[src/rtl/spi_pwm_ctrl.sv]
// -----------------------------------------------------------------------------
// spi_pwm_ctrl
//
// Command decoder and 4-channel edge-aligned PWM generator fed by an SPI slave
// receiver. Each completed 16-bit word is announced by rx_valid (SPI clock
// domain). rx_valid is synchronised into CLK, turned into a single write
// strobe, and the word is decoded as a register write. Four PWM outputs are
// produced from a shared period counter.
//
// Word format: [15:14] opcode, [13:12] channel, [11:0] value
//   00 : duty[ch]  <= value
//   01 : period    <= value (channel ignored)
//   10 : enable    <= value[3:0] (applies immediately)
//   11 : invalid, pulses cmd_err, nothing else changes
//
// Build option:
//   PWM_SHADOW_EN defined   : duty/period writes land in staged registers and
//                             are copied to the active set on the period wrap
//                             edge, so a period never mixes old and new values.
//   PWM_SHADOW_EN undefined : writes go straight to the active registers. If a
//                             new period is below the running count, the
//                             counter runs on to all-ones and rolls over.
//
// Ports:
//   CLK          in   1    system clock
//   rst_n        in   1    synchronous active-low reset
//   rx_data      in   16   received word, stable while rx_valid is high
//   rx_valid     in   1    word-complete flag, asynchronous to CLK
//   pwm_out      out  NCH  registered PWM outputs
//   period_wrap  out  1    high while the counter equals the active period
//   cmd_err      out  1    one-cycle pulse on an invalid opcode
// -----------------------------------------------------------------------------
module spi_pwm_ctrl #(
    parameter int NCH = 4,   // channel count, fixed by the 2-bit channel field
    parameter int CW  = 12   // counter, period and duty width
) (
    input  logic           CLK,
    input  logic           rst_n,
    input  logic [15:0]    rx_data,
    input  logic           rx_valid,
    output logic [NCH-1:0] pwm_out,
    output logic           period_wrap,
    output logic           cmd_err
);

    // -------------------------------------------------------------------------
    // Opcodes
    // -------------------------------------------------------------------------
    localparam logic [1:0] OP_DUTY    = 2'b00;
    localparam logic [1:0] OP_PERIOD  = 2'b01;
    localparam logic [1:0] OP_ENABLE  = 2'b10;
    localparam logic [1:0] OP_INVALID = 2'b11;

    localparam logic [CW-1:0] PERIOD_RST = '1;

    // -------------------------------------------------------------------------
    // Declarations
    // -------------------------------------------------------------------------
    // rx_valid synchroniser (s1, s2) and edge-detect delay (s3)
    logic s1_q, s2_q, s3_q;
    logic wr_stb;

    // decoded word fields
    logic [1:0]    op;
    logic [1:0]    ch;
    logic [CW-1:0] value;
    logic          wr_duty;
    logic          wr_period;
    logic          wr_enable;

    // counter and active PWM settings
    logic [CW-1:0]  cnt_q, cnt_d;
    logic [CW-1:0]  period_act_q, period_act_d;
    logic [CW-1:0]  duty_act_q [NCH];
    logic [CW-1:0]  duty_act_d [NCH];
    logic [NCH-1:0] en_q, en_d;
    logic           wrap;

`ifdef PWM_SHADOW_EN
    // staged settings, copied to the active set at period wrap
    logic [CW-1:0]  period_stg_q, period_stg_d;
    logic [CW-1:0]  duty_stg_q [NCH];
    logic [CW-1:0]  duty_stg_d [NCH];
`endif

    // registered outputs
    logic [NCH-1:0] pwm_q, pwm_d;
    logic           cmd_err_q, cmd_err_d;

    // -------------------------------------------------------------------------
    // CDC: 2-FF synchroniser plus a delay flop. One rx_valid high phase gives
    // exactly one wr_stb cycle (rising edge of the synchronised level).
    // rx_data is not synchronised: it is held stable from the rx_valid rise
    // until the next word, so it has long settled when wr_stb fires.
    // -------------------------------------------------------------------------
    always_ff @(posedge CLK) begin
        // NOTE: sequential state is always updated with non-blocking
        // assignments so every flop samples the pre-edge value of the others.
        if (!rst_n) begin
            s1_q <= 1'b0;
            s2_q <= 1'b0;
            s3_q <= 1'b0;
        end else begin
            s1_q <= rx_valid;
            s2_q <= s1_q;
            s3_q <= s2_q;
        end
    end

    assign wr_stb = s2_q & ~s3_q;

    // -------------------------------------------------------------------------
    // Command decode
    // -------------------------------------------------------------------------
    assign op    = rx_data[15:14];
    assign ch    = rx_data[13:12];
    assign value = rx_data[CW-1:0];

    assign wr_duty   = wr_stb && (op == OP_DUTY);
    assign wr_period = wr_stb && (op == OP_PERIOD);
    assign wr_enable = wr_stb && (op == OP_ENABLE);

    // -------------------------------------------------------------------------
    // Period counter: counts 0..period_act inclusive. With period_act == 0 the
    // wrap condition holds every cycle and the counter stays at zero.
    // -------------------------------------------------------------------------
    assign wrap = (cnt_q == period_act_q);

    // -------------------------------------------------------------------------
    // Next-state logic
    // -------------------------------------------------------------------------
    always_comb begin
        // NOTE: every signal assigned here gets a default first, so no path
        // leaves a value unassigned and no latch is inferred.
        cnt_d        = wrap ? '0 : cnt_q + CW'(1);
        period_act_d = period_act_q;
        duty_act_d   = duty_act_q;
        en_d         = wr_enable ? value[NCH-1:0] : en_q;
        cmd_err_d    = wr_stb && (op == OP_INVALID);

`ifdef PWM_SHADOW_EN
        period_stg_d = period_stg_q;
        duty_stg_d   = duty_stg_q;

        if (wr_period) begin
            period_stg_d = value;
        end
        if (wr_duty) begin
            duty_stg_d[ch] = value;
        end

        // The active set loads the pre-edge staged values, so a write landing
        // on the wrap edge itself only becomes active one period later.
        if (wrap) begin
            period_act_d = period_stg_q;
            duty_act_d   = duty_stg_q;
        end
`else
        if (wr_period) begin
            period_act_d = value;
        end
        if (wr_duty) begin
            duty_act_d[ch] = value;
        end
`endif

        // Edge-aligned compare: duty 0 never asserts, duty above the period
        // asserts for the whole period.
        for (int i = 0; i < NCH; i++) begin
            pwm_d[i] = en_q[i] & (cnt_q < duty_act_q[i]);
        end
    end

    // -------------------------------------------------------------------------
    // State registers
    // -------------------------------------------------------------------------
    always_ff @(posedge CLK) begin
        if (!rst_n) begin
            cnt_q        <= '0;
            period_act_q <= PERIOD_RST;
            en_q         <= '0;
            pwm_q        <= '0;
            cmd_err_q    <= 1'b0;
            // NOTE: the duty arrays are a handful of control registers, not a
            // RAM, so they are reset element by element like any other flop.
            for (int i = 0; i < NCH; i++) begin
                duty_act_q[i] <= '0;
            end
`ifdef PWM_SHADOW_EN
            period_stg_q <= PERIOD_RST;
            for (int i = 0; i < NCH; i++) begin
                duty_stg_q[i] <= '0;
            end
`endif
        end else begin
            cnt_q        <= cnt_d;
            period_act_q <= period_act_d;
            duty_act_q   <= duty_act_d;
            en_q         <= en_d;
            pwm_q        <= pwm_d;
            cmd_err_q    <= cmd_err_d;
`ifdef PWM_SHADOW_EN
            period_stg_q <= period_stg_d;
            duty_stg_q   <= duty_stg_d;
`endif
        end
    end

    // -------------------------------------------------------------------------
    // Outputs
    // -------------------------------------------------------------------------
    assign pwm_out     = pwm_q;
    assign period_wrap = wrap;
    assign cmd_err     = cmd_err_q;

endmodule

[config.mk]
export PLATFORM = asap7
export DESIGN_NAME = spi_pwm_ctrl
export DESIGN_NICKNAME = d
export VERILOG_FILES = /design/src/rtl/spi_pwm_ctrl.sv
export SDC_FILE = /design/constraint.sdc
export NUM_CORES = 1
export LEC_CHECK = 0
export ABC_AREA = 1
export BUFFER_PORTS_ARGS = -buffer_cell BUFx2_ASAP7_75t_R
export CORE_MARGIN = 1
export CORE_UTILIZATION = 25
export CORNER = TC
export CTS_CLUSTER_SIZE = 16
export DETAILED_ROUTE_END_ITERATION = 10
export SLEW_MARGIN = 10
export SYNTH_ARGS = -nofsm -noshare
export SYNTH_HDL_FRONTEND = slang
export SYNTH_SLANG_ARGS = --single-unit
[constraint.sdc]
# times in ps, capacitances in fF
create_clock -name CLK -period 261 [get_ports CLK]
set_input_delay 26.1 -clock CLK [delete_from_list [all_inputs] [get_ports CLK]]
set_output_delay 26.1 -clock CLK [all_outputs]
set_load 10 [all_outputs]
==> metrics.txt, run 1 <==
status=finished, violations left; failing checks=setup timing; fin area=a little under 90 sq um; NumNets Final=684; CTS H-Tree Depth=3; setup TNS=-25.0 ps; CP peak stage delay=64 ps; ys async rst share=0%; gpl congestion=0.543; Die X=19.6 microns; sequential area share after synthesis=31.6%; skew final=3.99 ps; vias in the first global route=4676; Worst Path Required=235 ps; post-layout min period=about 290 ps; Clock Tree Root=BUFx4; clock transition at the registers of the reported paths=25 ps; # DRC=0; die height=19.6 microns; RR Startpoint=period_act_q[1]$_SDFFE_PN1P_; R2R Setup Slk=6 ps; fill count=1315; Max rail drop VDD=3.84 mV; Die ar.=384 sq um; area delta synth->final=12.3%; critical-path cell list=XNOR2x2 -> NAND2x1 -> NOR2x1 -> NAND2x1 -> NOR2x1 -> BUFx6f; row cnt=between 60 and 70; Most used DFF post-synth=DFFHQNx1; cell area power density=8540 mW/mm^2; Max Clk Rate=3500 MHz; slew margin rel.=60.4%; Mapped Nets=622; Leakage=85.9 nW; clk sinks=84; type of origin of the critical path=flip-flop; period utilisation layout=110%; mapped cell area=~77 sq um; share of cells above drive strength 1=27.8%; DR vias/cell=between 6 and 7; HPWL after DPL=1130 microns; Critical Path Source=period_act_q[1]$_SDFFE_PN1P_; crit path capture type=output pin; final hold viol count=0; DR WL/cell=1.89 microns; final core utilization=around 29%; drt initial violations=73; DRT antenna net count=0; synth unique cells=30; DRT Pass-1 Iters=4; Initial Utilization=25.5%; final wirelength=1510 microns; syn avg cell area=approximately 0.13 sq um; Port-buffer cells=24; MaxCap Viol Count=0; Post-DP Area=82.6 sq um; CTS tree=done; RSZ-0062 raised after global routing=true; Synth Instances=roughly 600; Clk Latency, worst-skew pair=65 ps; crit-path leading delay family=flip-flops; CTS max path bufs=2; Final WS setup=-25.0 ps; GR Util All Layers=under 10%; routed via count=~5100; slowest library cell on the worst path=DFFHQNx1; largest net degree at the start of global routing=28; power consumption=0.742 mW; Critical Path AT=260 ps; Final Max Tran Viols=0; IO Pins=25; worst slew pin tran=127 ps; CP Class=reg -> out; Worst Path Buf+Inv=1; Antenna diodes=0; Crit Path Max Fanout=2; worst hold-check path type=in -> reg; YS warnings=1; first-pass GRT wire length=2400 microns; Num CTS Buffers=9; grt ovf=0; # setup viols final=1; core area=303 sq um; Hold Path Origin=rx_valid; flops & latches, synth=84
## logic make-up (layout without fill, tap and decap cells)
| group | after synthesis | after routing | share of synthesized area [%] |
|---|---|---|---|
| flops | 84 | 84 | 31.6 |
| simple gates | 219 | 219 | 28.3 |
| fa+ha+maj | 6 | 6 | 1.02 |
| buf+inv | 107 | 174 | 8.89 |
| xor+xnor | 42 | 42 | 8.70 |
| compound gates | 145 | 145 | 21.5 |
## worst paths after layout
kind                            cells after the start                   end
worst min register to register                      1       s2_q$_SDFF_PN0_
worst max register to register                      9  cnt_q[10]$_SDFF_PP0_
worst max-delay path                                6           period_wrap
worst min-delay path                                4       s1_q$_SDFF_PN0_
## area by class of cell
type | count | area (sq um) | area share [%]
clock buffers | 14 | 1.82 | 2.10
clock inverters | 2 | 0.146 | 0.168
inverters | 68 | 3.12 | 3.59
multi-input cells | 412 | 46.0 | 52.9
flip-flops and latches | 84 | 24.5 | 28.2
well taps | 128 | 3.73 | 4.29
repair buffers | 90 | 7.60 | 8.74
## worst register-to-register path, stage delays in order (launching register included)
cell      delay [ps]
DFFHQNx1          64
XNOR2x2           41
NAND2x1           12
NOR2x1            15
NAND2x1           18
BUFx3             20
BUFx3             16
OAI21x1           11
BUFx3             31
AOI21x1           16
## metal layers
| layer | global-route usage (%) | wire [microns] | vias to the layer above |
|---|---|---|---|
| M1 | - | - | 2088 |
| M2 | 12.4 | 697 | 2815 |
| M3 | 9.49 | 704 | 172 |
| M4 | 0.862 | 84 | 19 |
| M5 | 1.24 | 24 | 0 |
| M6 | 0 | 0 | 0 |
| M7 | 0 | 0 | - |
## where the power goes
part | switching, mW | internal (mW) | leakage (nW)
clock | 0.135 | 0.134 | 2.52
sequential | 0.00325 | 0.384 | 18.3
combinational | 0.0535 | 0.0324 | 65.0
total | 0.192 | 0.550 | 85.9
## cells in the mapped netlist (16+ instances only)
| master | n | area (sq um) |
|---|---|---|
| BUFx2 | 17 | 1.24 |
| AND2x2 | 16 | 1.40 |
| INVx1 | 63 | 2.76 |
| AO21x1 | 27 | 2.36 |
| NAND3x1 | 31 | 4.97 |
| AND3x1 | 19 | 1.66 |
| XOR2x2 | 33 | 5.29 |
| NOR2x1 | 65 | 5.69 |
| DFFHQNx1 | 84 | 24.5 |
| OAI21x1 | 44 | 5.13 |
| NAND2x1 | 45 | 3.94 |
| AOI21x1 | 54 | 6.30 |
| OR3x1 | 37 | 3.24 |
## per-stage QoR
step           cells  hold WS [ps]  setup slack [ps]
2_1_floorplan    603          28.7              26.5
3_3_place_gp     752          48.8              24.2
3_5_place_dp     752          48.8              24.9
4_1_cts          796         0.150             -27.3
5_1_grt          798          4.63             -35.5
6_report         798          10.8             -25.0
## what timing repair did
item | CTS | global route
endpoints found under the setup margin | 1 | 1
endpoints found under the hold margin | 23 | 1
setup buffers | 9 | 1
pin swaps | 2 | 6
cloned | 0 | 0
gates resized for setup | 3 | 0
hold buffers | 19 | 1
## layout by cell type (no fill, tap or decap), types with 5 or more instances in the layout
cell      count
OR3x1        37
NOR2x1       65
BUFx2        45
XOR2x2       33
AOI22x1       7
NAND3x1      31
AO21x1       27
AND2x2       16
INVx1        62
BUFx3        42
BUFx4         9
AOI211x1      5
XNOR2x2       9
MAJx2         6
DFFHQNx1     84
AND3x1       19
NAND2x1      45
OAI21x1      44
AOI21x1      54
## flip-flops by register name (all words and copies together) (netlist names)
signal	flops
duty_act_q	48
cnt_q	12
period_act_q	12
en_q	4
pwm_out	4
cmd_err	1
s1_q	1
s2_q	1
s3_q	1
No activity file was read; power rests on OpenSTA's default activity.
==> run 2: changes to the inputs <==
clock period = 255 ps   (was 261 ps; I/O delays follow)
==> run 2 against run 1 <==
Effect of this change:
- the flow still finishes with violations (setup timing)
- critical path depth did not move
- sequential power grew 3%
- total power shrank 3.7%
- global-route usage about the same
- count of clock-buffer cells in the layout did not move
- register-to-register slack worse by 4 ps
- sequential share of layout area about the same
- die area is the same
- critical endpoint unchanged
==> metrics.txt, run 2 (same netlist as run 1, synthesis figures left out) <==
status=finished, violations left; failing checks=setup timing; max FFs per register=48 (unchanged); MaxCap Viol Count=0 (unchanged); Die ar.=384 sq um (unchanged); cell count after placement=752 (unchanged); NumNets Final=686 (+0.29%); vias in the first global route=4632 (-0.94%); slowest library cell on the worst path=DFFHQNx1; Gate power share=12.5% (+0.9 points); type of origin of the critical path=flip-flop; IO Pins=25 (unchanged); slew margin rel.=63.6% (+3.2 points); first-pass GRT wire length=2400 microns (+0.17%); CTS max path bufs=2 (unchanged); final wirelength=1520 microns (+0.73%); switch share=26.9% (+1.1 points); sequential fraction of design power=55.5% (+3.3 points); CP Class=reg -> out; post-route insts no fill=799 (+0.13%); Critical Path Source=cnt_q[0]$_SDFF_PP0_; fin area=86.8 sq um (-0.17%); Leakage=86.0 nW (about the same); smallest hold slack=2.40 ps (-8.41 ps); Num CTS Buffers=9 (unchanged); # DRC=0 (unchanged); core area=303 sq um (unchanged); RR Startpoint=cnt_q[1]$_SDFF_PP0_; DRT antenna net count=0 (unchanged); final core utilization=28.6% (-0.048 points); area delta synth->final=12.1%; clock network power share=32.0% (-4.2 points); RSZ-0062 raised after global routing=true; Max rail drop VDD=2.20 mV (-43%); DR vias/cell=6.38 (about the same); HPWL after DPL=1150 microns (+1.5%); Clk Latency, worst-skew pair=65 ps (about the same); Top Registers=duty_act_q: 48 flops, cnt_q: 12 flops, period_act_q: 12 flops; Critical Path AT=258 ps (-2 ps); share of cells above drive strength 1=28.0% (+0.26 points); clock transition at the registers of the reported paths=26 ps (about the same); Clock Tree Root=BUFx4; internal power=0.522 mW (-5.1%); Initial Utilization=25.5% (unchanged); # setup viols final=1 (unchanged); DR WL/cell=1.90 microns (+0.60%); grt ovf=0 (unchanged); DRT Pass-1 Iters=3 (-1); GR Util All Layers=4.95% (+0.014 points); Biggest register=duty_act_q; cell area power density=8230 mW/mm^2 (-3.6%); commonest cells after routing, fill and taps aside=DFFHQNx1, NOR2x1, INVx1; Final WS setup=-28.2 ps (-3.19 ps); fill count=1372 (+4.3%); clk sinks=84 (unchanged); gpl congestion=0.537 (-1.1%); final hold viol count=0 (unchanged); largest net degree at the start of global routing=28 (unchanged); Antenna diodes=0 (unchanged); worst hold-check path type=in -> reg; drt initial violations=91 (+25%); Crit Path Max Fanout=2 (unchanged); critical-path cell list=XNOR2x2 -> NAND2x1 -> NOR2x1 -> NAND2x1 -> NOR2x1 -> BUFx6f; post-layout min period=about 280 ps; Port-buffer cells=24 (unchanged); R2R Setup Slk=2 ps (-4 ps); Switch Pwr=0.193 mW (+0.25%); die height=19.6 microns (unchanged); period utilisation layout=111%; Post-DP Area=82.7 sq um (+0.14%); Worst Path Required=230 ps (-5 ps); row cnt=64 (unchanged); routed via count=5096 (+0.039%); worst slew pin tran=116 ps (-10.3 ps); crit path capture type=output pin; CTS tree=done; power consumption=0.715 mW (-3.7%); Max Clk Rate=3530 MHz; Die X=19.6 microns (unchanged); commonest non-fill, non-tap cell in the layout=DFFHQNx1; skew final=4.55 ps (+0.557 ps); Hold Path Origin=rx_data[1]; CP peak stage delay=62 ps (-2 ps); CTS H-Tree Depth=3 (unchanged); Final Max Tran Viols=0 (unchanged)
-- run 2: critical path: cells and delay by family (launching register included) --
family,cells,cell delay [ps]
xor gates and xnor gates,1,40
buffers and inverters,1,28
DFF,1,62
and+or+nand+nor,4,62
-- run 2: routing by layer --
metal	up-vias	routed length [microns]	global-route usage [%]
M1	2091	-	-
M2	2820	682	12.4
M3	167	717	9.48
M4	18	99	0.893
M5	0	22	1.21
M6	0	0	0
M7	-	0	0
-- run 2: cell type report --
class,count,area [sq um],area share [%]
repair buffers,92,7.92,9.12
clock inverters,1,0.0729,0.0840
multi-input cells,412,46.0,53.0
inverters,68,3.13,3.61
clock buffers,14,1.41,1.63
flip-flops and latches,84,24.5,28.2
well taps,128,3.73,4.30
-- run 2: per-stage QoR --
stage	setup WS, ps	setup TNS, ps
floorplan	20.5	0
global placement	20.5	0
detailed placement	17.8	0
CTS	-32.0	-32.0
global route	-42.2	-49.0
finish	-28.2	-28.2
-- run 2: worst paths after layout --
path                            cells past startpoint                    endpoint
worst min register to register                      1             s2_q$_SDFF_PN0_
worst max register to register                      8         cnt_q[9]$_SDFF_PP0_
worst max-delay path                                6                 period_wrap
worst min-delay path                                3  duty_act_q[1]$_SDFFE_PN0P_
-- run 2: what timing repair did --
item                                    CTS  global route
resized for setup                         3             1
setup buffers                            12             2
endpoints found under the setup margin    1             1
endpoints found under the hold margin    29             0
cloned                                    0             0
hold buffers                             18             0
pin swaps                                 4             1
-- run 2: power groups by stage --
stage	sequential, mW	clock, mW	combinational, mW
after detailed placement	0.414	0	0.0815
after floorplan	0.413	0	0.0635
final	0.397	0.229	0.0893
after global placement	0.414	0	0.0816
after CTS	0.397	0.230	0.0892
after global routing	0.397	0.242	0.0941
